This run uses the ASAP7 PDK with modified .lib files. The gates' delay, capacitance and power values were changed, so the results differ from those of the original ASAP7. The other PDK files (.lef, .gds, wire RC) are unchanged.

[src/rtl/keypad_scan_pkg.sv]
// Shared types and helpers for the 4x4 keypad scanner: FSM states, frame
// classes and the one-hot-low row strobe patterns.
package keypad_pkg;

  typedef enum logic [1:0] {
    IDLE     = 2'd0,
    DEBOUNCE = 2'd1,
    HELD     = 2'd2,
    RELEASE  = 2'd3
  } state_e;

  typedef enum logic [1:0] {
    FC_NONE  = 2'd0,
    FC_ONE   = 2'd1,
    FC_MULTI = 2'd2
  } frame_class_e;

  localparam logic [3:0] ROW0 = 4'b1110;
  localparam logic [3:0] ROW1 = 4'b1101;
  localparam logic [3:0] ROW2 = 4'b1011;
  localparam logic [3:0] ROW3 = 4'b0111;

  function automatic logic [3:0] row_strobe(input logic [1:0] idx);
    logic [3:0] r;
    case (idx)
      2'd0:    r = ROW0;
      2'd1:    r = ROW1;
      2'd2:    r = ROW2;
      default: r = ROW3;
    endcase
    return r;
  endfunction

  function automatic logic [2:0] count_low(input logic [3:0] v);
    logic [2:0] n;
    n = 3'd0;
    for (int i = 0; i < 4; i++) begin
      if (!v[i]) n = n + 3'd1;
    end
    return n;
  endfunction

  // Lowest-numbered low column wins, matching the scan order.
  function automatic logic [1:0] first_low(input logic [3:0] v);
    logic [1:0] idx;
    idx = 2'd0;
    for (int i = 3; i >= 0; i--) begin
      if (!v[i]) idx = 2'(i);
    end
    return idx;
  endfunction

endpackage

[src/rtl/keypad_scan_if.sv]
// Keypad matrix lines and accepted-key outputs; master is the scanner side.
interface keypad_scan_if;
  logic [3:0] col;
  logic [3:0] row;
  logic [3:0] key_code;
  logic       key_valid;
  logic       key_pressed;

  modport master (
    input  col,
    output row, key_code, key_valid, key_pressed
  );

  modport slave (
    output col,
    input  row, key_code, key_valid, key_pressed
  );
endinterface

[src/rtl/keypad_scan_scan_divider.sv]
// Row dwell timer: holds each row strobe SCAN_DIV cycles and flags the
// per-row sample edge and the end-of-frame edge (sample of row 3).
module scan_divider
  import keypad_pkg::*;
#(
  parameter int SCAN_DIV = 50000
) (
  input  logic       clk,
  input  logic       rstn,
  output logic [3:0] row,
  output logic [1:0] row_idx,
  output logic       sample,
  output logic       frame_end
);

  localparam int CW = (SCAN_DIV > 1) ? $clog2(SCAN_DIV) : 1;

  logic [CW-1:0] cnt_q, cnt_d;
  logic [1:0]    row_idx_q, row_idx_d;
  logic [3:0]    row_q, row_d;

  assign sample    = (cnt_q == CW'(SCAN_DIV - 1));
  assign frame_end = sample && (row_idx_q == 2'd3);
  assign row       = row_q;
  assign row_idx   = row_idx_q;

  always_comb begin
    cnt_d     = sample ? '0 : cnt_q + CW'(1);
    row_idx_d = sample ? row_idx_q + 2'd1 : row_idx_q;
    row_d     = row_strobe(row_idx_d);
  end

  always_ff @(posedge clk or negedge rstn) begin
    if (!rstn) begin
      cnt_q     <= '0;
      row_idx_q <= 2'd0;
      row_q     <= ROW0;
    end else begin
      cnt_q     <= cnt_d;
      row_idx_q <= row_idx_d;
      row_q     <= row_d;
    end
  end

endmodule

[src/rtl/keypad_scan.sv]
// 4x4 hex keypad scanner: synchronises columns, classifies each scan frame
// and debounces press/release over whole frames.
//   state    | meaning
//   IDLE     | no key accepted, waiting for a single-key frame
//   DEBOUNCE | counting consecutive frames of the same single key
//   HELD     | key accepted, waiting for an empty frame
//   RELEASE  | counting consecutive empty frames
module keypad_scan
  import keypad_pkg::*;
#(
  parameter int SCAN_DIV        = 50000,
  parameter int DEBOUNCE_FRAMES = 8
) (
  input  logic          clk,
  input  logic          rstn,
  keypad_scan_if.master kp
);

  localparam int DW = $clog2(DEBOUNCE_FRAMES + 1);

  logic [3:0]   row_w;
  logic [1:0]   row_idx;
  logic         sample, frame_end;

  logic [3:0]   col_s1_q, col_s1_d, col_s2_q, col_s2_d;
  logic [1:0]   acc_cnt_q, acc_cnt_d;
  logic [3:0]   acc_code_q, acc_code_d;

  state_e       state_q, state_d;
  logic [DW-1:0] cnt_q, cnt_d;
  logic [3:0]   cand_q, cand_d;
  logic [3:0]   key_code_q, key_code_d;
  logic         key_valid_q, key_valid_d;
  logic         key_pressed_q, key_pressed_d;

  logic [2:0]   row_keys, tot_keys;
  logic [1:0]   acc_sum;
  logic [3:0]   acc_code_new;
  frame_class_e fclass;

  scan_divider #(.SCAN_DIV(SCAN_DIV)) u_div (
    .clk       (clk),
    .rstn      (rstn),
    .row       (row_w),
    .row_idx   (row_idx),
    .sample    (sample),
    .frame_end (frame_end)
  );

  assign kp.row         = row_w;
  assign kp.key_code    = key_code_q;
  assign kp.key_valid   = key_valid_q;
  assign kp.key_pressed = key_pressed_q;

  // Frame totals include the row being sampled on this edge.
  always_comb begin
    col_s1_d     = kp.col;
    col_s2_d     = col_s1_q;
    row_keys     = count_low(col_s2_q);
    tot_keys     = {1'b0, acc_cnt_q} + row_keys;
    acc_sum      = (tot_keys >= 3'd2) ? 2'd2 : tot_keys[1:0];
    acc_code_new = (acc_cnt_q == 2'd0 && row_keys != 3'd0) ?
                   {row_idx, first_low(col_s2_q)} : acc_code_q;
    case (acc_sum)
      2'd0:    fclass = FC_NONE;
      2'd1:    fclass = FC_ONE;
      default: fclass = FC_MULTI;
    endcase

    acc_cnt_d  = acc_cnt_q;
    acc_code_d = acc_code_q;
    if (frame_end) begin
      acc_cnt_d  = 2'd0;
      acc_code_d = 4'd0;
    end else if (sample) begin
      acc_cnt_d  = acc_sum;
      acc_code_d = acc_code_new;
    end
  end

  always_comb begin
    state_d       = state_q;
    cnt_d         = cnt_q;
    cand_d        = cand_q;
    key_code_d    = key_code_q;
    key_valid_d   = 1'b0;
    key_pressed_d = key_pressed_q;
    if (frame_end) begin
      case (state_q)
        IDLE: begin
          if (fclass == FC_ONE) begin
            cand_d = acc_code_new;
            if (DEBOUNCE_FRAMES == 1) begin
              state_d       = HELD;
              key_code_d    = acc_code_new;
              key_valid_d   = 1'b1;
              key_pressed_d = 1'b1;
              cnt_d         = '0;
            end else begin
              state_d = DEBOUNCE;
              cnt_d   = DW'(1);
            end
          end
        end
        DEBOUNCE: begin
          if (fclass == FC_ONE && acc_code_new == cand_q) begin
            if (cnt_q + DW'(1) == DW'(DEBOUNCE_FRAMES)) begin
              state_d       = HELD;
              key_code_d    = cand_q;
              key_valid_d   = 1'b1;
              key_pressed_d = 1'b1;
              cnt_d         = '0;
            end else begin
              cnt_d = cnt_q + DW'(1);
            end
          end else begin
            state_d = IDLE;
            cnt_d   = '0;
          end
        end
        HELD: begin
          if (fclass == FC_NONE) begin
            if (DEBOUNCE_FRAMES == 1) begin
              state_d       = IDLE;
              key_pressed_d = 1'b0;
              cnt_d         = '0;
            end else begin
              state_d = RELEASE;
              cnt_d   = DW'(1);
            end
          end
        end
        default: begin
          if (fclass == FC_NONE) begin
            if (cnt_q + DW'(1) == DW'(DEBOUNCE_FRAMES)) begin
              state_d       = IDLE;
              key_pressed_d = 1'b0;
              cnt_d         = '0;
            end else begin
              cnt_d = cnt_q + DW'(1);
            end
          end else begin
            state_d = HELD;
            cnt_d   = '0;
          end
        end
      endcase
    end
  end

  always_ff @(posedge clk or negedge rstn) begin
    if (!rstn) begin
      col_s1_q      <= 4'hF;
      col_s2_q      <= 4'hF;
      acc_cnt_q     <= 2'd0;
      acc_code_q    <= 4'd0;
      state_q       <= IDLE;
      cnt_q         <= '0;
      cand_q        <= 4'd0;
      key_code_q    <= 4'd0;
      key_valid_q   <= 1'b0;
      key_pressed_q <= 1'b0;
    end else begin
      col_s1_q      <= col_s1_d;
      col_s2_q      <= col_s2_d;
      acc_cnt_q     <= acc_cnt_d;
      acc_code_q    <= acc_code_d;
      state_q       <= state_d;
      cnt_q         <= cnt_d;
      cand_q        <= cand_d;
      key_code_q    <= key_code_d;
      key_valid_q   <= key_valid_d;
      key_pressed_q <= key_pressed_d;
    end
  end

endmodule

[src/flat_wrapper.sv]
// flat-port wrapper written by rule: the top's interface ports become plain ports
module keypad_scan_flat import keypad_pkg::*;
#(
  parameter int SCAN_DIV        = 50000,
  parameter int DEBOUNCE_FRAMES = 8
)
  (clk, rstn, kp_col, kp_row, kp_key_code, kp_key_valid, kp_key_pressed);
  keypad_scan_if kp_i ();
  input  logic clk;
  input  logic rstn;
  input wire logic [$bits(kp_i.col)-1:0] kp_col;
  output wire logic [$bits(kp_i.row)-1:0] kp_row;
  output wire logic [$bits(kp_i.key_code)-1:0] kp_key_code;
  output wire logic [$bits(kp_i.key_valid)-1:0] kp_key_valid;
  output wire logic [$bits(kp_i.key_pressed)-1:0] kp_key_pressed;
  assign kp_i.col = kp_col;
  assign kp_row = kp_i.row;
  assign kp_key_code = kp_i.key_code;
  assign kp_key_valid = kp_i.key_valid;
  assign kp_key_pressed = kp_i.key_pressed;
  keypad_scan #(.SCAN_DIV(SCAN_DIV), .DEBOUNCE_FRAMES(DEBOUNCE_FRAMES)) u_core (.clk(clk), .rstn(rstn), .kp(kp_i));
endmodule
[config.mk]
export PLATFORM = asap7
export DESIGN_NAME = keypad_scan_flat
export DESIGN_NICKNAME = d
export VERILOG_FILES = /design/src/rtl/keypad_scan_pkg.sv /design/src/rtl/keypad_scan_if.sv /design/src/rtl/keypad_scan_scan_divider.sv /design/src/rtl/keypad_scan.sv /design/src/flat_wrapper.sv
export SDC_FILE = /design/constraint.sdc
export NUM_CORES = 1
export LEC_CHECK = 0
export BC_NLDM_LIB_FILES = /design/modified/asap7sc7p5t_AO_RVT_FF_nldm_211120.lib /design/modified/asap7sc7p5t_INVBUF_RVT_FF_nldm_220122.lib /design/modified/asap7sc7p5t_OA_RVT_FF_nldm_211120.lib /design/modified/asap7sc7p5t_SIMPLE_RVT_FF_nldm_211120.lib /design/modified/asap7sc7p5t_SEQ_RVT_FF_nldm_220123.lib
export BUFFER_PORTS_ARGS = -buffer_cell BUFx2_ASAP7_75t_R
export CAP_MARGIN = 10
export CORE_MARGIN = 0.75
export CORE_UTILIZATION = 45
export CORNER = BC
export CTS_BUF_LIST = BUFx4_ASAP7_75t_R BUFx8_ASAP7_75t_R
export DETAILED_ROUTE_END_ITERATION = 6
export SLEW_MARGIN = 20
export SYNTH_ARGS = -nofsm -noshare
export SYNTH_HDL_FRONTEND = slang
export SYNTH_SLANG_ARGS = --single-unit
[constraint.sdc]
# times in ps, capacitances in fF
create_clock -name clk -period 745 [get_ports clk]
set_input_delay 74.5 -clock clk [delete_from_list [all_inputs] [get_ports clk]]
set_output_delay 74.5 -clock clk [all_outputs]
set_load 0.5 [all_outputs]
[asap7_excerpts/config.mk]
# From asap7/config.mk (excerpt)
# The design's config.mk overrides what is set with ?=.
export DONT_USE_CELLS          = *x1p*_ASAP7* *xp*_ASAP7*
export DONT_USE_CELLS          += SDF* ICG*
export MIN_ROUTING_LAYER       ?= M2
export MIN_CLK_ROUTING_LAYER   ?= M4
export MAX_ROUTING_LAYER       ?= M7
[asap7_excerpts/tech.lef]
# From asap7/lef/asap7_tech_1x_201209.lef (excerpt)
LAYER M1
  TYPE ROUTING ;
  DIRECTION VERTICAL ;
  PITCH 0.036 ;
  WIDTH 0.018 ;
END M1
LAYER M2
  TYPE ROUTING ;
  DIRECTION HORIZONTAL ;
  WIDTH 0.018 ;
  PITCH 0.045 0.036 ;
END M2
LAYER M3
  TYPE ROUTING ;
  DIRECTION VERTICAL ;
  PITCH 0.036 ;
  WIDTH 0.018 ;
END M3
LAYER M4
  TYPE ROUTING ;
  DIRECTION HORIZONTAL ;
  PITCH 0.048 ;
  WIDTH 0.024 ;
END M4
LAYER M5
  TYPE ROUTING ;
  DIRECTION VERTICAL ;
  PITCH 0.048 ;
  WIDTH 0.024 ;
END M5
LAYER M6
  TYPE ROUTING ;
  DIRECTION HORIZONTAL ;
  PITCH 0.064 ;
  WIDTH 0.032 ;
END M6
LAYER M7
  TYPE ROUTING ;
  DIRECTION VERTICAL ;
  PITCH 0.064 ;
  WIDTH 0.032 ;
  TYPE ROUTING ;
  DIRECTION VERTICAL ;
END M7
# From asap7/lef/asap7sc7p5t_28_R_1x_220121a.lef (excerpt)
SITE asap7sc7p5t
  CLASS CORE ;
  SIZE 0.054 BY 0.270 ;
END asap7sc7p5t
[asap7_excerpts/setRC.tcl]
# From asap7/setRC.tcl (excerpt)
# kohm/um and fF/um, for estimates until the routed wires are extracted.
set_layer_rc -layer M2 -resistance 4.62311E-02 -capacitance 1.84542E-01
set_layer_rc -layer M3 -resistance 3.63251E-02 -capacitance 1.53955E-01
set_layer_rc -layer M4 -resistance 2.03083E-02 -capacitance 1.89434E-01
set_layer_rc -layer M5 -resistance 1.93005E-02 -capacitance 1.71593E-01
set_layer_rc -layer M6 -resistance 1.18619E-02 -capacitance 1.76146E-01
set_layer_rc -layer M7 -resistance 1.25311E-02 -capacitance 1.47030E-01
set_wire_rc -signal -resistance 3.23151E-02 -capacitance 1.73323E-01
set_wire_rc -clock -resistance 5.13971E-02 -capacitance 1.44549E-01
[asap7_excerpts/modified/cells.lib]
/* Modified .lib (not the original ASAP7 values) */
/* An excerpt, not the whole library; the values are the modified ones that the flow read. It holds,
   for a selection of cell families, the type with the most total area after synthesis of the first
   run. It also covers part of the worst setup path after layout of the first run. Some of that
   path's arcs have their delay table, with only the index points near the path's slews and loads.
   Further tables are examples, with their first few index points only. All files have the units and
   conditions of the first. Everything else is left out. */
/* /design/modified/asap7sc7p5t_AO_RVT_FF_nldm_211120.lib (modified) */
library (asap7sc7p5t_AO_RVT_FF_nldm_211120) {
  delay_model : table_lookup;
  capacitive_load_unit (1,ff);
  leakage_power_unit : "1pW";
  time_unit : "1ps";
  voltage_unit : "1V";
  nom_voltage : 0.77;
  lu_table_template (delay_template_7x7_x1) {
    variable_1 : input_net_transition;
    variable_2 : total_output_net_capacitance;
  }
  cell (AO21x1_ASAP7_75t_R) {
    area : 0.08748;
    leakage_power () {
      value : 104.979;
    }
    pin (Y) {
      direction : output;
      function : "(A1 * A2) + (B)";
    }
    pin (A1) {
      direction : input;
      capacitance : 0.620008;
      rise_capacitance : 0.620008;
      fall_capacitance : 0.611597;
    }
    pin (A2) {
      direction : input;
      capacitance : 0.634173;
      rise_capacitance : 0.634173;
      fall_capacitance : 0.634001;
    }
    pin (B) {
      direction : input;
      capacitance : 0.634463;
      rise_capacitance : 0.626818;
      fall_capacitance : 0.634463;
    }
  }
  cell (AOI21x1_ASAP7_75t_R) {
    area : 0.11664;
    pin (Y) {
      direction : output;
      function : "(!A1 * !B) + (!A2 * !B)";
      timing () {
        related_pin : "A2";
        timing_sense : negative_unate;
        timing_type : combinational;
        cell_rise (delay_template_7x7_x1) {
          index_1 ("20, 40");
          index_2 ("0.36, 0.72");
          values ( \
            "9.39493, 10.5845", \
            "11.7534, 13.1869" \
          );
        }
      }
    }
    pin (A1) {
      direction : input;
      capacitance : 1.23979;
      rise_capacitance : 1.22328;
      fall_capacitance : 1.23979;
    }
    pin (A2) {
      direction : input;
      capacitance : 1.08977;
      rise_capacitance : 1.08884;
      fall_capacitance : 1.08977;
    }
    pin (B) {
      direction : input;
      capacitance : 1.24162;
      rise_capacitance : 1.24162;
      fall_capacitance : 1.23913;
    }
  }
}
/* /design/modified/asap7sc7p5t_INVBUF_RVT_FF_nldm_220122.lib (modified) */
library (asap7sc7p5t_INVBUF_RVT_FF_nldm_211120) {
  lu_table_template (delay_template_7x7_x1) {
    variable_1 : input_net_transition;
    variable_2 : total_output_net_capacitance;
  }
  power_lut_template (power_template_7x7_x1) {
    variable_1 : input_transition_time;
    variable_2 : total_output_net_capacitance;
  }
  cell (BUFx2_ASAP7_75t_R) {
    area : 0.0729;
    leakage_power () {
      value : 70.4527;
    }
    pin (Y) {
      direction : output;
      function : "A";
      timing () {
        related_pin : "A";
        timing_sense : positive_unate;
        timing_type : combinational;
        cell_rise (delay_template_7x7_x1) {
          index_1 ("5, 10, 20");
          index_2 ("1.44, 2.88");
          values ( \
            "8.85477, 10.4506", \
            "9.91875, 11.5105", \
            "11.8043, 13.3861" \
          );
        }
      }
    }
    pin (A) {
      direction : input;
      capacitance : 0.467404;
      rise_capacitance : 0.467404;
      fall_capacitance : 0.467132;
    }
  }
  cell (INVx1_ASAP7_75t_R) {
    area : 0.04374;
    leakage_power () {
      value : 54.7952;
    }
    pin (Y) {
      direction : output;
      function : "!A";
      timing () {
        related_pin : "A";
        timing_sense : negative_unate;
        timing_type : combinational;
        cell_rise (delay_template_7x7_x1) {
          index_1 ("5, 10");
          index_2 ("0.72, 1.44, 2.88");
          values ( \
            "5.71435, 7.88715, 12.1418", \
            "7.34051, 9.73738, 13.9729" \
          );
        }
      }
      internal_power () {
        related_pin : "A";
        rise_power (power_template_7x7_x1) {
          index_1 ("5, 10, 20");
          index_2 ("0.72, 1.44, 2.88");
          values ( \
            "0.17797, 0.183293, 0.18766", \
            "0.171355, 0.174558, 0.1778", \
            "0.173665, 0.174917, 0.175961" \
          );
        }
      }
    }
    pin (A) {
      direction : input;
      capacitance : 0.608507;
      rise_capacitance : 0.608473;
      fall_capacitance : 0.608507;
    }
  }
}
/* /design/modified/asap7sc7p5t_OA_RVT_FF_nldm_211120.lib (modified) */
library (asap7sc7p5t_OA_RVT_FF_nldm_211120) {
  lu_table_template (delay_template_7x7_x1) {
    variable_1 : input_net_transition;
    variable_2 : total_output_net_capacitance;
  }
  cell (OA21x2_ASAP7_75t_R) {
    area : 0.10206;
    leakage_power () {
      value : 108.922;
    }
    pin (Y) {
      direction : output;
      function : "(A1 * B) + (A2 * B)";
      timing () {
        related_pin : "A1";
        timing_sense : positive_unate;
        timing_type : combinational;
        cell_rise (delay_template_7x7_x1) {
          index_1 ("5, 10, 20");
          index_2 ("1.44, 2.88");
          values ( \
            "18.6205, 21.6333", \
            "20.3604, 23.3739", \
            "23.6963, 26.6787" \
          );
        }
      }
    }
    pin (A1) {
      direction : input;
      capacitance : 0.704927;
      rise_capacitance : 0.695537;
      fall_capacitance : 0.704927;
    }
    pin (A2) {
      direction : input;
      capacitance : 0.739279;
      rise_capacitance : 0.739279;
      fall_capacitance : 0.7392;
    }
    pin (B) {
      direction : input;
      capacitance : 0.725406;
      rise_capacitance : 0.725406;
      fall_capacitance : 0.717347;
    }
  }
}
/* /design/modified/asap7sc7p5t_SIMPLE_RVT_FF_nldm_211120.lib (modified) */
library (asap7sc7p5t_SIMPLE_RVT_FF_nldm_250407) {
  lu_table_template (delay_template_7x7) {
    variable_1 : input_net_transition;
    variable_2 : total_output_net_capacitance;
  }
  power_lut_template (power_template_7x7) {
    variable_1 : input_transition_time;
    variable_2 : total_output_net_capacitance;
  }
  cell (AND2x2_ASAP7_75t_R) {
    area : 0.08748;
    cell_leakage_power : 100.528;
    leakage_power () {
      value : 100.528;
    }
    pin (Y) {
      direction : output;
      function : "(A * B)";
    }
    pin (A) {
      direction : input;
      capacitance : 0.475043;
      rise_capacitance : 0.475043;
      fall_capacitance : 0.465558;
    }
    pin (B) {
      direction : input;
      capacitance : 0.484689;
      rise_capacitance : 0.483957;
      fall_capacitance : 0.484689;
    }
  }
  cell (AND2x4_ASAP7_75t_R) {
    area : 0.1458;
    pin (Y) {
      direction : output;
      function : "(A * B)";
      timing () {
        related_pin : "B";
        timing_sense : positive_unate;
        timing_type : combinational;
        cell_fall (delay_template_7x7) {
          index_1 ("10, 20, 40");
          index_2 ("2.88, 5.76");
          values ( \
            "18.3721, 21.0771", \
            "22.1861, 24.8907", \
            "27.8727, 30.725" \
          );
        }
      }
    }
    pin (A) {
      direction : input;
      capacitance : 0.947764;
      rise_capacitance : 0.947764;
      fall_capacitance : 0.928771;
    }
    pin (B) {
      direction : input;
      capacitance : 0.913332;
      rise_capacitance : 0.911711;
      fall_capacitance : 0.913332;
    }
  }
  cell (MAJx2_ASAP7_75t_R) {
    area : 0.13122;
    cell_leakage_power : 120.469;
    leakage_power () {
      value : 120.469;
    }
    pin (Y) {
      direction : output;
      function : "(A * B) + (A * C) + (B * C)";
      timing () {
        related_pin : "A";
        timing_sense : positive_unate;
        timing_type : combinational;
        cell_rise (delay_template_7x7) {
          index_1 ("5, 10");
          index_2 ("1.44, 2.88");
          values ( \
            "17.4156, 20.1101", \
            "18.9292, 21.6195" \
          );
        }
      }
    }
    pin (A) {
      direction : input;
      capacitance : 0.508269;
      rise_capacitance : 0.508269;
      fall_capacitance : 0.508033;
    }
    pin (B) {
      direction : input;
      capacitance : 0.963039;
      rise_capacitance : 0.95453;
      fall_capacitance : 0.963039;
    }
    pin (C) {
      direction : input;
      capacitance : 0.829336;
      rise_capacitance : 0.827373;
      fall_capacitance : 0.829336;
    }
  }
  cell (NAND2x1_ASAP7_75t_R) {
    area : 0.08748;
    cell_leakage_power : 78.1344;
    leakage_power () {
      value : 78.1344;
    }
    pin (Y) {
      direction : output;
      function : "(!A) + (!B)";
      timing () {
        related_pin : "A";
        timing_sense : negative_unate;
        timing_type : combinational;
        cell_rise (delay_template_7x7) {
          index_1 ("5, 10, 20");
          index_2 ("0.72, 1.44, 2.88");
          values ( \
            "6.7468, 8.48876, 11.8749", \
            "8.17276, 9.92513, 13.3343", \
            "10.696, 12.7811, 16.3247" \
          );
        }
      }
      internal_power () {
        related_pin : "B";
        rise_power (power_template_7x7) {
          index_1 ("5, 10, 20");
          index_2 ("0.72, 1.44");
          values ( \
            "0.181294, 0.198213", \
            "0.165351, 0.18003", \
            "0.159715, 0.168496" \
          );
        }
      }
    }
    pin (A) {
      direction : input;
      capacitance : 1.03582;
      rise_capacitance : 1.03582;
      fall_capacitance : 1.0035;
    }
    pin (B) {
      direction : input;
      capacitance : 1.03733;
      rise_capacitance : 1.03578;
      fall_capacitance : 1.03733;
    }
  }
  cell (NOR2x1_ASAP7_75t_R) {
    area : 0.08748;
    cell_leakage_power : 40.8269;
    leakage_power () {
      value : 40.8269;
    }
    pin (Y) {
      direction : output;
      function : "(!A * !B)";
      timing () {
        related_pin : "A";
        timing_sense : negative_unate;
        timing_type : combinational;
        cell_rise (delay_template_7x7) {
          index_1 ("5, 10");
          index_2 ("0.72, 1.44, 2.88");
          values ( \
            "7.41358, 9.47765, 13.5147", \
            "8.74522, 10.8752, 14.9324" \
          );
        }
      }
    }
    pin (A) {
      direction : input;
      capacitance : 0.860658;
      rise_capacitance : 0.831673;
      fall_capacitance : 0.860658;
    }
    pin (B) {
      direction : input;
      capacitance : 0.87231;
      rise_capacitance : 0.87231;
      fall_capacitance : 0.870762;
    }
  }
  cell (OR4x1_ASAP7_75t_R) {
    area : 0.10206;
    cell_leakage_power : 105.167;
    leakage_power () {
      value : 105.167;
    }
    pin (Y) {
      direction : output;
      function : "(A) + (B) + (C) + (D)";
      timing () {
        related_pin : "D";
        timing_sense : positive_unate;
        timing_type : combinational;
        cell_fall (delay_template_7x7) {
          index_1 ("5, 10, 20");
          index_2 ("1.44, 2.88");
          values ( \
            "24.6689, 28.764", \
            "25.3588, 29.4495", \
            "26.676, 30.7666" \
          );
        }
      }
    }
    pin (A) {
      direction : input;
      capacitance : 0.716054;
      rise_capacitance : 0.716054;
      fall_capacitance : 0.714364;
    }
    pin (B) {
      direction : input;
      capacitance : 0.668873;
      rise_capacitance : 0.656337;
      fall_capacitance : 0.668873;
    }
    pin (C) {
      direction : input;
      capacitance : 0.667444;
      rise_capacitance : 0.653636;
      fall_capacitance : 0.667444;
    }
    pin (D) {
      direction : input;
      capacitance : 0.687183;
      rise_capacitance : 0.67217;
      fall_capacitance : 0.687183;
    }
  }
  cell (TIEHIx1_ASAP7_75t_R) {
    area : 0.04374;
    cell_leakage_power : 1.20214;
    leakage_power () {
      value : 1.20214;
    }
    pin (H) {
      direction : output;
      function : "1";
    }
  }
  cell (XOR2x2_ASAP7_75t_R) {
    area : 0.16038;
    cell_leakage_power : 220.808;
    leakage_power () {
      value : 220.808;
    }
    pin (Y) {
      direction : output;
      function : "(A * !B) + (!A * B)";
      timing () {
        related_pin : "A";
        timing_sense : non_unate;
        timing_type : combinational;
        cell_rise (delay_template_7x7) {
          index_1 ("5, 10, 20");
          index_2 ("1.44, 2.88");
          values ( \
            "19.7156, 21.9221", \
            "20.9679, 23.178", \
            "23.1459, 25.3578" \
          );
        }
      }
    }
    pin (A) {
      direction : input;
      capacitance : 0.936076;
      rise_capacitance : 0.863596;
      fall_capacitance : 0.936076;
    }
    pin (B) {
      direction : input;
      capacitance : 1.01684;
      rise_capacitance : 1.01684;
      fall_capacitance : 1.01069;
    }
  }
}
/* /design/modified/asap7sc7p5t_SEQ_RVT_FF_nldm_220123.lib (modified) */
library (asap7sc7p5t_SEQ_RVT_FF_nldm_220123) {
  lu_table_template (delay_template_7x7) {
    variable_1 : input_net_transition;
    variable_2 : total_output_net_capacitance;
  }
  power_lut_template (passive_power_template_7x1) {
    variable_1 : input_transition_time;
  }
  cell (DFFASRHQNx1_ASAP7_75t_R) {
    area : 0.37908;
    leakage_power () {
      value : 217.365;
    }
    pin (QN) {
      direction : output;
      function : "IQN";
      timing () {
        related_pin : "CLK";
        timing_sense : non_unate;
        timing_type : rising_edge;
        cell_fall (delay_template_7x7) {
          index_1 ("10, 20");
          index_2 ("5.76, 11.52");
          values ( \
            "66.0344, 83.7445", \
            "69.2322, 86.9393" \
          );
        }
      }
    }
    pin (CLK) {
      direction : input;
      capacitance : 0.407553;
      rise_capacitance : 0.407553;
      fall_capacitance : 0.407396;
      internal_power () {
        when : "(!D * !RESETN * !SETN * !QN)";
        rise_power (passive_power_template_7x1) {
          index_1 ("5, 10, 20");
          values ( \
            "0.277635, 0.273618, 0.269727" \
          );
        }
      }
    }
    pin (D) {
      direction : input;
      capacitance : 0.504977;
      rise_capacitance : 0.504977;
      fall_capacitance : 0.502614;
    }
    pin (RESETN) {
      direction : input;
      capacitance : 0.650356;
      rise_capacitance : 0.650356;
      fall_capacitance : 0.648245;
    }
    pin (SETN) {
      direction : input;
      capacitance : 0.943213;
      rise_capacitance : 0.941309;
      fall_capacitance : 0.943213;
    }
    ff (IQN,IQNN) {
      clear : "!SETN";
      clocked_on : "CLK";
      next_state : "!D";
      preset : "!RESETN";
    }
  }
}
(results with the modified .lib)
# Yosys cells after proc, flatten, opt, wreduce, memory -nomap -nowiden
# Index checks and enable logic that the tools add are counted.
dict set report totals {
  regBits 52
  inputBits 6
  output_inout_bits 10
  elab_cells 94
}
dict set report op_classes {
  addsub 7
  n_lt_le_gt_ge 1
  n_eq_ne 15
  muxes 40
  bitwise 1
  n_reduce_logical 17
}
# cell count
set op_table {}
lappend op_table {{two-way mux 4 bit} 8}
lappend op_table {{two-way mux 2 bit} 14}
lappend op_table {{case mux 4 bit (3 select lines)} 2}
lappend op_table {{adder 16 x 1 -> 16 bit, second input constant} 1}
lappend op_table {{== test 16 bit, second input constant} 1}
lappend op_table {{two-way mux 16 bit} 1}
lappend op_table {{logical NOT 2 bit} 5}
lappend op_table {{AND reduction 5 bit} 2}
lappend op_table {{two-way mux 1 bit} 9}
lappend op_table {{two-way mux 3 bit} 3}
lappend op_table {{== test 2 x 1 -> 1 bit, second input constant} 4}
lappend op_table {{adder 3 x 1 -> 3 bit, second input constant} 2}
lappend op_table {{== test 2 bit, second input constant} 3}
lappend op_table {{inequality test 2 x 1 -> 1 bit, second input constant} 3}
lappend op_table {{case mux 2 bit (3 select lines)} 1}
lappend op_table {{AND reduction 3 bit} 2}
lappend op_table {{inequality test 5 x 4 -> 1 bit, second input constant} 1}
lappend op_table {{adder 4 x 1 -> 4 bit, second input constant} 1}
lappend op_table {{== test 4 bit} 1}
lappend op_table {{== test 4 bit, second input constant} 1}
lappend op_table {{case mux 2 bit (2 select lines)} 1}
lappend op_table {{AND reduction 4 bit} 1}
lappend op_table {{nonzero test 2 bit} 2}
lappend op_table {{adder 2 x 3 -> 3 bit} 1}
lappend op_table {{9 further kinds} 11}

# Longest topological paths before layout
# Gate-level depths: netlist of the first run.
dict set report depth {
  word_depth 17
  ltp_mapped 9
  ltp_nobuf 7
}

# Cells and area by module
# Synthesis of the first run repeated with hierarchy kept, for this count alone.
dict set report hier_totals {
  cells_unflattened 284
  area_unflattened_um2 42.690
}
# mod instances cells_per_inst area_each_um2 seq_area_each_um2
set modules_own_cells {}
lappend modules_own_cells {keypad_scan 1 180 26.317 11.372}
lappend modules_own_cells {scan_divider 1 104 16.373 8.340}

# Worst setup path after synthesis of the first run
# Ideal clock, no wire load.
dict set report synth_timing {
  path_type {reg2reg}
  start {register u_core.u_div.cnt_q[0]}
  end {register u_core.u_div.cnt_q[14]}
  setup_ps 16.7
  arrival_ps 233.4
  setup_slack_ps 494.9
  path_stages_with_launch 8
  period_less_slack_ps 250.1
  path_cell_list {DFFASRHQNx1 > OR4x1 > OR5x1 > OR4x1 > OR3x1 > NOR2x2 > XNOR2x1 > AND2x4}
}
dict set report synth_via {
  elab_chain_len 2
  word_cells_on_any_way 3
}
# item line_no
set synth_lines {}
lappend synth_lines {{start: declaration} keypad_scan_scan_divider.sv:18} ;# logic [CW-1:0] cnt_q, cnt_d;
lappend synth_lines {{start signal: assignment} keypad_scan_scan_divider.sv:39} ;# cnt_q <= cnt_d;
lappend synth_lines {{adder 16 x 1 -> 16 bit or == test 16 bit (tied branches)} {keypad_scan_scan_divider.sv:28, keypad_scan_scan_divider.sv:22}}
lappend synth_lines {{two-way mux 16 bit *} keypad_scan_scan_divider.sv:28} ;# cnt_d = sample ? '0 : cnt_q + CW'(1);
lappend synth_lines {{via u_core.u_div.cnt_d[14]} keypad_scan_scan_divider.sv:18}
# The timed path passes the listed nets; every way through them passes the cells marked *.
# A chain may end at the register's enable or synchronous reset.

# Worst setup path in the final report of the first run
dict set report layout_timing {
  start {register u_core.col_s2_q[0]}
  end {register u_core.key_code_q[1], in the netlist u_core.kp.key_code[1]}
}
dict set report layout_via {
  elab_chain_len 15
  word_cells_on_any_way 21
}
# item line_no
set layout_lines {}
lappend layout_lines {{start: declaration} keypad_scan.sv:25} ;# logic [3:0] col_s1_q, col_s1_d, col_s2_q, col_s2_d;
lappend layout_lines {{start signal: assignment} keypad_scan.sv:165} ;# col_s2_q <= col_s2_d;
lappend layout_lines {{two-way mux 1 bit} keypad_scan_pkg.sv:38} ;# if (!v[i]) n = n + 3'd1;
lappend layout_lines {{adder 1 x 1 -> 2 bit} keypad_scan_pkg.sv:38}
lappend layout_lines {{two-way mux 3 bit} keypad_scan_pkg.sv:38}
lappend layout_lines {{adder 3 x 1 -> 3 bit} keypad_scan_pkg.sv:38}
lappend layout_lines {{two-way mux 3 bit} keypad_scan_pkg.sv:38}
lappend layout_lines {{adder 3 x 1 -> 3 bit} keypad_scan_pkg.sv:38}
lappend layout_lines {{two-way mux 3 bit} keypad_scan_pkg.sv:38}
lappend layout_lines {{adder 2 x 3 -> 3 bit} keypad_scan.sv:60} ;# tot_keys = {1'b0, acc_cnt_q} + row_keys;
lappend layout_lines {{>= comparator 3 x 2 -> 1 bit} keypad_scan.sv:61} ;# acc_sum = (tot_keys >= 3'd2) ? 2'd2 : tot_keys[1:0];
lappend layout_lines {{two-way mux 2 bit} keypad_scan.sv:61}
lappend layout_lines {{== test 2 x 1 -> 1 bit or logical NOT 2 bit (tied branches)} keypad_scan.sv:64} ;# case (acc_sum)
lappend layout_lines {{case mux 2 bit (2 select lines)} keypad_scan.sv:64}
lappend layout_lines {{== test 2 x 1 -> 1 bit} keypad_scan.sv:106} ;# if (fclass == FC_ONE && acc_code_new == cand_q) begin
lappend layout_lines {{logical AND 1 bit *} keypad_scan.sv:106}
lappend layout_lines {{AND reduction 4 bit (no line) *} --}
lappend layout_lines {{end signal: assignment} keypad_scan.sv:171} ;# key_code_q <= key_code_d;
lappend layout_lines {{end: declaration} keypad_scan.sv:32} ;# logic [3:0] key_code_q, key_code_d;
# Mark *: on every way between the ends. The rest lies on a longest branch, timed or not.

# Cells and area after synthesis of the first run, for the excerpt's cell types
# cell_type count total_area_um2
set synth_cell_usage {}
lappend synth_cell_usage {DFFASRHQNx1 52 19.712}
lappend synth_cell_usage {INVx1 45 1.968}
lappend synth_cell_usage {NAND2x1 19 1.662}
lappend synth_cell_usage {OA21x2 14 1.429}
lappend synth_cell_usage {OR4x1 13 1.327}
lappend synth_cell_usage {AO21x1 15 1.312}
lappend synth_cell_usage {AND2x2 13 1.137}
lappend synth_cell_usage {XOR2x2 7 1.123}
lappend synth_cell_usage {BUFx2 13 0.948}
lappend synth_cell_usage {NOR2x1 9 0.787}
lappend synth_cell_usage {AOI21x1 6 0.700}
lappend synth_cell_usage {AND2x4 3 0.437}
lappend synth_cell_usage {MAJx2 1 0.131}
lappend synth_cell_usage {TIEHIx1 1 0.044}
lappend synth_cell_usage {{types not in the excerpt (20)} 80 9.273}
lappend synth_cell_usage {{all cells} 291 41.990}

# Cell delays on the worst setup path of the routed design of the first run
# With extracted wires. A load is pins plus wire; the timer also models wire resistance, so a delay can differ from the table's value at that load.
dict set report layout_path_start {
  path_type {reg2reg}
  launch_clk_at_ps 28.2
}
# cell_type arc edges input_wire_delay_ps input_slew_ps output_load_fF cell_delay_ps
set layout_path_arcs {}
lappend layout_path_arcs {DFFASRHQNx1 {CLK -> QN} {rise -> fall} 0.0 13.6 7.79 73.0}
lappend layout_path_arcs {OR4x1 {C -> Y} {fall -> fall} 0.9 59.7 9.26 49.0}
lappend layout_path_arcs {AND4x1 {D -> Y} {fall -> fall} 1.9 48.8 0.75 27.3}
lappend layout_path_arcs {OR4x1 {D -> Y} {fall -> fall} 0.0 9.1 2.35 27.6}
lappend layout_path_arcs {AND2x4 {B -> Y} {fall -> fall} 0.5 16.7 2.60 20.6}
lappend layout_path_arcs {AND3x4 {A -> Y} {fall -> fall} 0.4 8.6 3.66 22.9}
lappend layout_path_arcs {AND4x1 {D -> Y} {fall -> fall} 0.1 12.5 2.94 24.2}
lappend layout_path_arcs {AOI21x1 {A2 -> Y} {fall -> rise} 0.7 22.3 0.65 10.6}
dict set report layout_capture {
  arrival_ps 288.0
  required_ps 758.4
  setup_slack_ps 470.5
}

(results with the modified .lib)
==> results of run 1 <==
-- per-layer routing --
layer	track usage, %	vias to the layer above	share of wire, %
M3	12.71	96	48
M7	0	-	0
M6	0	0	0
M1	-	1022	-
M4	1.570	13	6.4
M2	17.32	1488	44
M5	1.563	0	1.4
-- area by class of cell --
class / count / area [sq um] / area share (%)
clock inverter: 1 / 0.08748 / 0.1871
timing repair buffer: 15 / 1.094 / 2.339
sequential: 52 / 19.71 / 42.16
inverter: 45 / 1.968 / 4.210
multi-input combinational: 175 / 18.79 / 40.19
tie: 52 / 2.274 / 4.864
clock buffer: 7 / 0.7873 / 1.684
tap: 70 / 2.041 / 4.365
-- final timing paths --
kind	endpoint	slack [ps]	cells past startpoint
min in group asynchronous	u_core.u_div.row_idx[1]	52	1
worst min-delay path	u_core.col_s2_q[1]	35	1
worst min register to register	u_core.col_s2_q[1]	35	1
worst max-delay path	u_core.kp.key_code[1]	470	7
worst max register to register	u_core.kp.key_code[1]	470	7
max in group asynchronous	u_core.col_s1_q[3]	637	1
-- cells by family after synthesis --
group,after synthesis,share of synthesized area [%]
AOI/OAI and AO/OA,58,16.18
DFF,52,46.94
buffers and inverters,63,8.194
other,1,0.1042
adders and majority gates,1,0.3125
xor gates and xnor gates,12,4.618
and+or+nand+nor,104,23.65
-- cells in the mapped netlist --
| cell | n |
|---|---|
| DFFASRHQNx1 | 52 |
| INVx1 | 45 |
| NAND2x1 | 19 |
| AO21x1 | 15 |
| OA21x2 | 14 |
| AND2x2 | 13 |
| BUFx2 | 13 |
| OR4x1 | 13 |
| OR3x1 | 11 |
| AND3x1 | 10 |
| OR2x2 | 10 |
| AND4x1 | 9 |
| NOR2x1 | 9 |
| OAI21x1 | 8 |
| AOI211x1 | 7 |
| XOR2x2 | 7 |
| AOI21x1 | 6 |
| OR5x1 | 4 |
| XNOR2x2 | 4 |
| AND2x4 | 3 |
| AO32x1 | 3 |
| BUFx3 | 3 |
| OA211x2 | 2 |
| AND3x4 | 1 |
| AO211x2 | 1 |
| AO31x2 | 1 |
| BUFx4f | 1 |
| BUFx6f | 1 |
| MAJx2 | 1 |
| NOR2x2 | 1 |
| OAI22x1 | 1 |
| OR5x2 | 1 |
| TIEHIx1 | 1 |
| XNOR2x1 | 1 |
-- worst max-delay path, delay by kind of cell (launching register included) --
family / cells / cell delay, ps
AO/OA/AOI/OAI: 1 / 11
flip-flops: 1 / 73
AND/OR/NAND/NOR: 6 / 172
-- power groups by stage --
stage | registers (mW) | clock network (mW) | logic (mW)
after floorplan | 0.0559 | 0 | 0.00842
final | 0.0555 | 0.0491 | 0.00989
after global routing | 0.0555 | 0.0537 | 0.0108
after global placement | 0.0569 | 0 | 0.00982
after CTS | 0.0555 | 0.0507 | 0.00987
after detailed placement | 0.0569 | 0 | 0.00986
-- registers in the layout (all words and copies together), names as in the netlist, 2 cells and up --
| register | count |
|---|---|
| u_core.u_div.cnt_q | 16 |
| u_core.acc_code_q | 4 |
| u_core.cand_q | 4 |
| u_core.cnt_q | 4 |
| u_core.col_s1_q | 4 |
| u_core.col_s2_q | 4 |
| u_core.kp.key_code | 4 |
| u_core.u_div.row | 4 |
| u_core.acc_cnt_q | 2 |
| u_core.state_q | 2 |
| u_core.u_div.row_idx | 2 |
==> impl_metrics.toml, run 1 <==
[outcome]
outcome = "finished, final reports clean"

[logic_synthesis]
syn_inst = 291
syn_area_per_cell_sq_um = 0.1443
synth_area_leader_cell = "DFFASRHQNx1"
synth.top_cell.area_share_pct = 46.94
syn_area_sq_um = 41.99
synthTopCellsByArea = "DFFASRHQNx1 47%, INVx1 4.7%, NAND2x1 4.0%"
ys_seq_elements = 52
yosysUniqueCellTypes = 34
yosysSeqAreaShare_pct = 46.94
yosysWarningCount = 1

[placed_design]
port_buffers = 15
post-place-ws_ps = 474.1
place_area_sq_um = 45.88
dp_cells = 409
dpl.hpwl_um = 458.2
place.gp.congestion = 0.5552

[finish]
finalInstanceArea_sq_um = 46.76
fill_cells = 489
n_antenna_cell = 0
fin_cells = 417
final_util_pct = 51.48
fin_nets = 352
areaGrowthSynthToFinish_pct = 11.36
most-common-layout-cells = "52 x DFFASRHQNx1, 52 x TIEHIx1, 45 x INVx1"
drive_above_1_share_pct = 23.63

[worst_setup_path]
worstPathRequired_ps = 758
crit_type = "flop to flop"
cp_max_fo = 11
cpMaxStageDelayCell = "DFFASRHQNx1"
slowest_delay_ps = 73
arrival_ps = 288
crit_path_start = "u_core.col_s2_q[0]"
path_cells = "OR4x1 > AND4x1 > OR4x1 > AND2x4 > AND3x4 > AND4x1 > AOI21x1"
cp-start-kind = "flop"
r2r_start = "u_core.col_s2_q[0]"
setup.worst_path.end_class = "flop"

[sta]
slew_violations = 0
setup_tns_ps = 0
skew_ps = 3.223
finalCriticalPeriod_ps = 274.5
period_share_pct = 36.85
hold_ws_ps = 34.99
rsz0062_at_grt = "no"
finalHoldViolations = 0
max_freq_mhz = 3643
slew_headroom_pct = 62.82
worst_pin_slew_ps = 119.0
setup_ws_ps = 470.5
setup_viol = 0

[floorplanning]
initial_core_util_pct = 46.23
dieArea_sq_um = 124.5
die_y_um = 11.16
std_cell_rows = 35
core_area_sq_um = 90.83
io_pins = 16
die_w_um = 11.16

[pwr]
power.internal_mw = 0.07822
combPwrFrac_pct = 8.6
pwr-share-seq_pct = 48.5
switching_share_pct = 31.64
power_density_nw_per_um2 = 2448
power_frac_clock_pct = 42.9
ir_drop_uv = 792.2
power_mw = 0.1145
p_sw_mw = 0.03621
leakagePower_nw = 26.48

[route]
dr_wl_m4_um = 40
vias = 2619
wl_m2_um = 279
first_iter_violations = 76
route.detailed.drc = 0
m3_length_um = 300
wirelength_um = 628
wl_per_cell_um = 1.506
firstDrtPassIters = 3
ant_nets = 0
viasPerCell = 6.281

[grt]
grt_pass1_wl_um = 1089
grt_max_degree = 53
grt_use_total_pct = 6.752
overflow = 0
first_global_vias = 2393

[clocking]
clock_latency_ps = 30
cts_resized = 0
clk_pin_slew_ps = 14
ctsHoldBuffers = 0
clockBufferDepth = 2
cts_root_buf = "BUFx4"
postCtsSetupRepairBufs = 0
clkSinkCount = 52
cts_tree = "done"
numCtsBuffers = 5
htreeDepth = 2

[worst_hold_path]
hold_path.class = "flop to flop"
min_from = "u_core.col_s1_q[1]"

[run]
cap_viol_max_count = 0
(Power assumes the default switching activity.)
==> run 2, diff against run 1 <==
--- a/config.mk
+++ b/config.mk
@@ -5,6 +5,7 @@
 export SDC_FILE = /design/constraint.sdc
 export NUM_CORES = 1
 export LEC_CHECK = 0
+export ABC_AREA = 1
 export BC_NLDM_LIB_FILES = /design/modified/asap7sc7p5t_AO_RVT_FF_nldm_211120.lib /design/modified/asap7sc7p5t_INVBUF_RVT_FF_nldm_220122.lib /design/modified/asap7sc7p5t_OA_RVT_FF_nldm_211120.lib /design/modified/asap7sc7p5t_SIMPLE_RVT_FF_nldm_211120.lib /design/modified/asap7sc7p5t_SEQ_RVT_FF_nldm_220123.lib
 export BUFFER_PORTS_ARGS = -buffer_cell BUFx2_ASAP7_75t_R
 export CAP_MARGIN = 10
==> constraint.sdc (replaced) <==
# times in ps, capacitances in fF
create_clock -name clk -period 256 [get_ports clk]
set_input_delay 25.6 -clock clk [delete_from_list [all_inputs] [get_ports clk]]
set_output_delay 25.6 -clock clk [all_outputs]
set_load 0.5 [all_outputs]
(results with the modified .lib)
==> run 2 against run 1 <==
  * Die area rose by 4.1%
  * Clock power rose to 2.8 times the previous value
  * Register-to-register slack got worse by 460 ps
  * Critical endpoint is now u_core.state_q[0]
  * Largest power group unchanged
  * Highest routed layer unchanged
==> impl_metrics.toml, run 2 <==
[outcome]
outcome = "finished, final reports clean"

[sta]
max_freq_mhz = 4113
period_share_pct = 94.97
finalCriticalPeriod_ps = 243.1
finalHoldViolations = 0
skew_ps = 2.893
setup_tns_ps = 0
setup_ws_ps = 12.88
worst_pin_slew_ps = 109.6
setup_viol = 0
slew_headroom_pct = 65.74
slew_violations = 0
rsz0062_at_grt = "no"

[finish]
most-common-layout-cells = "60 x INVx1, 57 x NAND2x1, 52 x DFFASRHQNx1, 52 x TIEHIx1, 30 x NOR2x1"
largest_register = "u_core.u_div.cnt_q"
finalInstanceArea_sq_um = 50.62
n_antenna_cell = 0
largest_reg_flops = 16
fin_nets = 395
areaGrowthSynthToFinish_pct = 15.12
drive_above_1_share_pct = 18.21
layout_commonest_cell = "INVx1"

[placed_design]
dpl.hpwl_um = 485.9
place_area_sq_um = 49.27
place.gp.congestion = 0.5360
port_buffers = 15
post-place-ws_ps = 15.84

[pwr]
pwr-share-seq_pct = 45.8
leakagePower_nw = 28.47
power_frac_clock_pct = 39.6
ir_drop_uv = 2443
combPwrFrac_pct = 14.6
p_sw_mw = 0.1298
switching_share_pct = 37.31
power.internal_mw = 0.2181
power_density_nw_per_um2 = 6875

[clocking]
postCtsSetupRepairBufs = 0
clockBufferDepth = 2
cts_root_buf = "BUFx4"
ctsHoldBuffers = 8
cts_tree = "done"
numCtsBuffers = 5
clk_pin_slew_ps = 16
clock_latency_ps = 30
clkSinkCount = 52
cts_resized = 0
htreeDepth = 2

[route]
route.detailed.drc = 0
wirelength_um = 625
ant_nets = 0
vias = 2571
firstDrtPassIters = 3
wl_per_cell_um = 1.353
first_iter_violations = 59
viasPerCell = 5.565

[logic_synthesis]
yosysUniqueCellTypes = 28
synth.top_cell.area_share_pct = 44.83
ys_seq_elements = 52
synth_area_leader_cell = "DFFASRHQNx1"
syn_area_sq_um = 43.97
syn_area_per_cell_sq_um = 0.1423
synth_common_cells = "60 x INVx1, 57 x NAND2x1, 52 x DFFASRHQNx1"
synthTopCellsByArea = "DFFASRHQNx1 45%, NAND2x1 11%, XOR2x2 6.2%"
yosysWarningCount = 1
synthArstFlopShare_pct = 100.0
yosysSeqAreaShare_pct = 44.83
synthMostInstantiatedCell = "INVx1"
yosys_most_used_dff = "DFFASRHQNx1"
syn_inst = 309

[worst_setup_path]
cp_max_fo = 4
crit_type = "flop to flop"
cp_common_cell = "NAND2x2"
setup.worst_path.end_class = "flop"
worstPathRequired_ps = 270
cpMaxStageDelayCell = "DFFASRHQNx1"
cp-start-kind = "flop"
rr_worst_depth = 11
cpLargestDelayFamily = "simple AND/OR/NAND/NOR gates"
r2r_start = "u_core.col_s2_q[2]"
r2r_setup_slack_ps = 13
slowest_delay_ps = 64
arrival_ps = 257
crit_buf_inv = 0
path_depth = 11
path_cells = "NOR2x2 > NAND2x2 > NAND2x2 > NAND2x1 > NAND2x2 > XOR2x2 > NOR2x2 > NAND3x2 > NAND2x1 > AOI21x1 > XOR2x2"
r2r-end = "u_core.state_q[0]"

[worst_hold_path]
holdPathEnd = "u_core.col_s1_q[3]"
min_from = "kp_col[3]"
holdPathStages = 3
hold_path.class = "primary input to flop"

[floorplanning]
dieArea_sq_um = 129.6
die_w_um = 11.39
core_area_sq_um = 95.53
std_cell_rows = 36
initial_core_util_pct = 46.03
io_pins = 16
die_y_um = 11.39

[grt]
grt_max_degree = 53
overflow = 0
grt_use_total_pct = 6.584
grt_pass1_wl_um = 1092
first_global_vias = 2536

[run]
cap_viol_max_count = 0
run 2: changes by cell type after synthesis, moves of 10 or more:
| cell | previous run | this run |
|---|---|---|
| NAND2x1 | 19 | 57 |
| NOR2x1 | 9 | 30 |
| INVx1 | 45 | 60 |
| AOI21x1 | 6 | 19 |
| OA21x2 | 14 | 1 |
| AND2x2 | 13 | 1 |
| NAND3x1 | 0 | 11 |
| OR3x1 | 11 | 0 |
| OR2x2 | 10 | 0 |
| XOR2x2 | 7 | 17 |
run 2: worst max path at each step:
stage	startpoint	end
global placement	u_core.col_s2_q[2]	u_core.state_q[0]
CTS	u_core.col_s2_q[2]	u_core.state_q[0]
finish	u_core.col_s2_q[2]	u_core.state_q[0]
floorplan	u_core.col_s2_q[1]	u_core.state_q[0]
global route	u_core.col_s2_q[2]	u_core.kp.key_code[0]
detailed placement	u_core.col_s2_q[2]	u_core.state_q[0]
run 2: worst register-to-register path: stages (launching register included):
cell and delay, ps:
DFFASRHQNx1 64, NOR2x2 23, NAND2x2 14, NAND2x2 10, NAND2x1 13, NAND2x2 9, XOR2x2 22, NOR2x2 11
NAND3x2 14, NAND2x1 16, AOI21x1 12, XOR2x2 21
run 2: cell type report:
type | instances | area [sq um]
Inverter | 62 | 2.814
Timing Repair Buffer | 29 | 2.202
Sequential cell | 52 | 19.71
Multi-Input combinational cell | 187 | 20.75
Clock inverter | 3 | 0.2624
Tie cell | 52 | 2.274
Clock buffer | 5 | 0.5103
Fill cell | 551 | 44.91
Tap cell | 72 | 2.100
run 2: metrics by stage:
stage	power (mW)	cells	hold slack [ps]	util, %
2_1_floorplan	0.2025	360	-3.803	-
3_3_place_gp	0.2119	446	21.76	51.57
3_5_place_dp	0.2123	446	21.81	51.57
4_1_cts	0.3518	462	3.358	52.99
5_1_grt	0.3628	462	2.109	52.99
6_report	0.3480	462	3.586	52.99
run 2: cells by family (layout without fill, tap and decap cells):
kind of cell,Yosys count,count (layout),synth area share (%)
simple gates,130,130,30.74
xor+xnor,18,18,6.598
other cells,1,52,0.09947
compound gates,39,39,9.847
buf+inv,69,99,7.891
flops,52,52,44.83
run 2: per-layer routing:
metal  vias to the layer above  track usage [%]  part of all wire [%]  wire [um]
M7                           -                0                     0          0
M6                           0                0                     0          0
M5                           0            1.326                   1.3          8
M4                           9            1.566                   4.6         29
M3                          61            14.20                    53        334
M2                        1453            14.85                    41        254
M1                        1048                -                     -          -
run 2: power groups by stage:
stage	clock [mW]	sequential [mW]	combinational, mW
after floorplan	0	0.164	0.0388
after global placement	0	0.163	0.0485
after detailed placement	0	0.163	0.0489
after CTS	0.141	0.159	0.0511
after global routing	0.149	0.159	0.0546
final	0.138	0.159	0.0508
==> run 3, diff against run 2 <==
--- a/config.mk
+++ b/config.mk
@@ -5,10 +5,10 @@
 export SDC_FILE = /design/constraint.sdc
 export NUM_CORES = 1
 export LEC_CHECK = 0
-export ABC_AREA = 1
 export BC_NLDM_LIB_FILES = /design/modified/asap7sc7p5t_AO_RVT_FF_nldm_211120.lib /design/modified/asap7sc7p5t_INVBUF_RVT_FF_nldm_220122.lib /design/modified/asap7sc7p5t_OA_RVT_FF_nldm_211120.lib /design/modified/asap7sc7p5t_SIMPLE_RVT_FF_nldm_211120.lib /design/modified/asap7sc7p5t_SEQ_RVT_FF_nldm_220123.lib
 export BUFFER_PORTS_ARGS = -buffer_cell BUFx2_ASAP7_75t_R
 export CAP_MARGIN = 10
+export CORE_ASPECT_RATIO = 1.1
 export CORE_MARGIN = 0.75
 export CORE_UTILIZATION = 45
 export CORNER = BC
(results with the modified .lib)
==> run 3 against run 2 <==
  * The flow now finishes with violations (negative hold slack)
  * Die area is 3.9% lower
  * Combinational power fell by 32%
  * Sequential share of layout area is 0.88 points higher
  * Flip-flop and latch count stayed put
  * First-iteration DRC count shrank 44%
  * Design area down 2.2%
  * Largest power group unchanged
==> impl_metrics.toml, run 3 (synthesized netlist as in run 1, its figures left out) <==
[worst_setup_path]
arrival_ps = 262
cp_max_fo = 10
cpLargestDelayFamily = "simple AND/OR/NAND/NOR gates"
crit_type = "flop to flop"
path_cells = "AND2x4 > AO32x1 > OR3x1 > AO211x2 > OR5x2 > AND2x2 > AOI21x1"
cpMaxStageDelayCell = "DFFASRHQNx1"
cp-start-kind = "flop"
setup.worst_path.end_class = "flop"
slowest_delay_ps = 57
r2r_setup_slack_ps = 8
worstPathRequired_ps = 271
crit_buf_inv = 0

[pwr]
power_density_nw_per_um2 = 6746
leakagePower_nw = 29.53
ir_drop_uv = 2803

[clocking]
numCtsBuffers = 5
cts_root_buf = "BUFx4"
cts_tree = "done"
clk_pin_slew_ps = 15
clockBufferDepth = 2
clock_latency_ps = 30
htreeDepth = 2
clkSinkCount = 52
postCtsSetupRepairBufs = 0

[sta]
worst_pin_slew_ps = 127.0
finalHoldViolations = 11
setup_viol = 0
rsz0062_at_grt = "no"
finalCriticalPeriod_ps = 247.7
period_share_pct = 96.78
hold_ws_ps = -1.241
slew_violations = 0
setup_tns_ps = 0
slew_headroom_pct = 60.32
skew_ps = 2.695
max_freq_mhz = 4036

[placed_design]
port_buffers = 15
dpl.hpwl_um = 484.1
place_area_sq_um = 48.10
place.gp.congestion = 0.5662

[route]
vias = 2698
firstDrtPassIters = 3
viasPerCell = 5.956
wirelength_um = 654
ant_nets = 0
route.detailed.drc = 0
first_iter_violations = 33
wl_per_cell_um = 1.444

[outcome]
violations = "negative hold slack"
outcome = "finished with violations"

[floorplanning]
std_cell_rows = 37
io_pins = 16
die_w_um = 10.71
dieArea_sq_um = 124.6
initial_core_util_pct = 45.79
die_y_um = 11.63
core_area_sq_um = 91.71

[finish]
areaGrowthSynthToFinish_pct = 17.88
fill_cells = 505
fin_nets = 384
largest_register = "u_core.u_div.cnt_q"
finalInstanceArea_sq_um = 49.50
most-common-layout-cells = "52 x DFFASRHQNx1, 52 x TIEHIx1, 45 x INVx1"
n_antenna_cell = 0
drive_above_1_share_pct = 30.34
largest_reg_flops = 16
final_util_pct = 53.97

[grt]
grt_max_degree = 53
overflow = 0
grt_pass1_wl_um = 1124
first_global_vias = 2546
grt_use_total_pct = 7.018

[worst_hold_path]
hold_path.class = "primary input to asynchronous set/reset pin"

[run]
cap_viol_max_count = 0
==> run 3: cell count changes in the layout (fill, tap and decap cells not counted), moves of 11 or more <==
cell | previous run | this run
AND2x2 | 1 | 13
AOI21x1 | 19 | 6
BUFx3 | 6 | 24
INVx1 | 60 | 45
NAND2x1 | 57 | 19
NAND3x1 | 11 | 0
NOR2x1 | 30 | 9
OA21x2 | 1 | 14
OR3x1 | 0 | 11
==> run 3: layout make-up <==
cell class | instances | area, sq um | share of cell area, %
clock buffer | 5 | 0.5103 | 1.031
clock inverter | 3 | 0.2916 | 0.5891
inverter | 45 | 1.968 | 3.976
multi-input combinational | 175 | 18.81 | 38.00
sequential | 52 | 19.71 | 39.82
tap | 74 | 2.158 | 4.359
tie | 52 | 2.274 | 4.595
timing repair buffer | 47 | 3.776 | 7.629
==> run 3: metal layers <==
layer,vias to the layer above,GRT usage (%),part of all wire [%],wire (um)
M3,82,14.76,52,341
M1,1086,-,-,-
M6,0,0,0,0
M7,-,0,0,0
M5,0,1.883,1.8,12
M2,1517,15.59,40,264
M4,13,1.987,5.4,35
==> run 3: timing repair <==
action | CTS | global route
endpoints found under the hold margin | 4 | 0
hold buffers | 8 | 0
gates resized for setup | 0 | 1
setup endpoints to repair | 0 | 2
==> run 3: where the power goes <==
| group | switching [mW] | internal, mW | total [mW] | leakage, nW |
|---|---|---|---|---|
| clock network | 0.0937 | 0.0465 | 0.140 | 0.692 |
| logic | 0.0223 | 0.0121 | 0.0345 | 22.5 |
| registers | 0.00126 | 0.158 | 0.159 | 6.29 |
| total | 0.117 | 0.217 | 0.334 | 29.5 |
==> run 3: per-stage QoR <==
stage	worst slack [ps]	hold slack, ps	power [mW]	instances
final	8.255	-1.241	0.3339	453
after global routing	0.09054	0.3934	0.3485	453
after CTS	7.785	3.269	0.3369	453
after detailed placement	10.63	21.80	0.1956	437
after global placement	11.18	21.75	0.1955	437
after floorplan	5.910	-3.803	0.1870	342
==> run 3: worst paths after layout <==
kind,startpoint,endpoint,cells after the start
max in group asynchronous,rstn,u_core.u_div.row[3],1
max,u_core.acc_cnt_q[0],u_core.kp.key_code[0],7
min in group clk,kp_col[0],u_core.col_s1_q[0],3
min,rstn,u_core.cnt_q[2],1
max reg2reg,u_core.acc_cnt_q[0],u_core.kp.key_code[0],7
min reg2reg,u_core.col_s1_q[1],u_core.col_s2_q[1],1
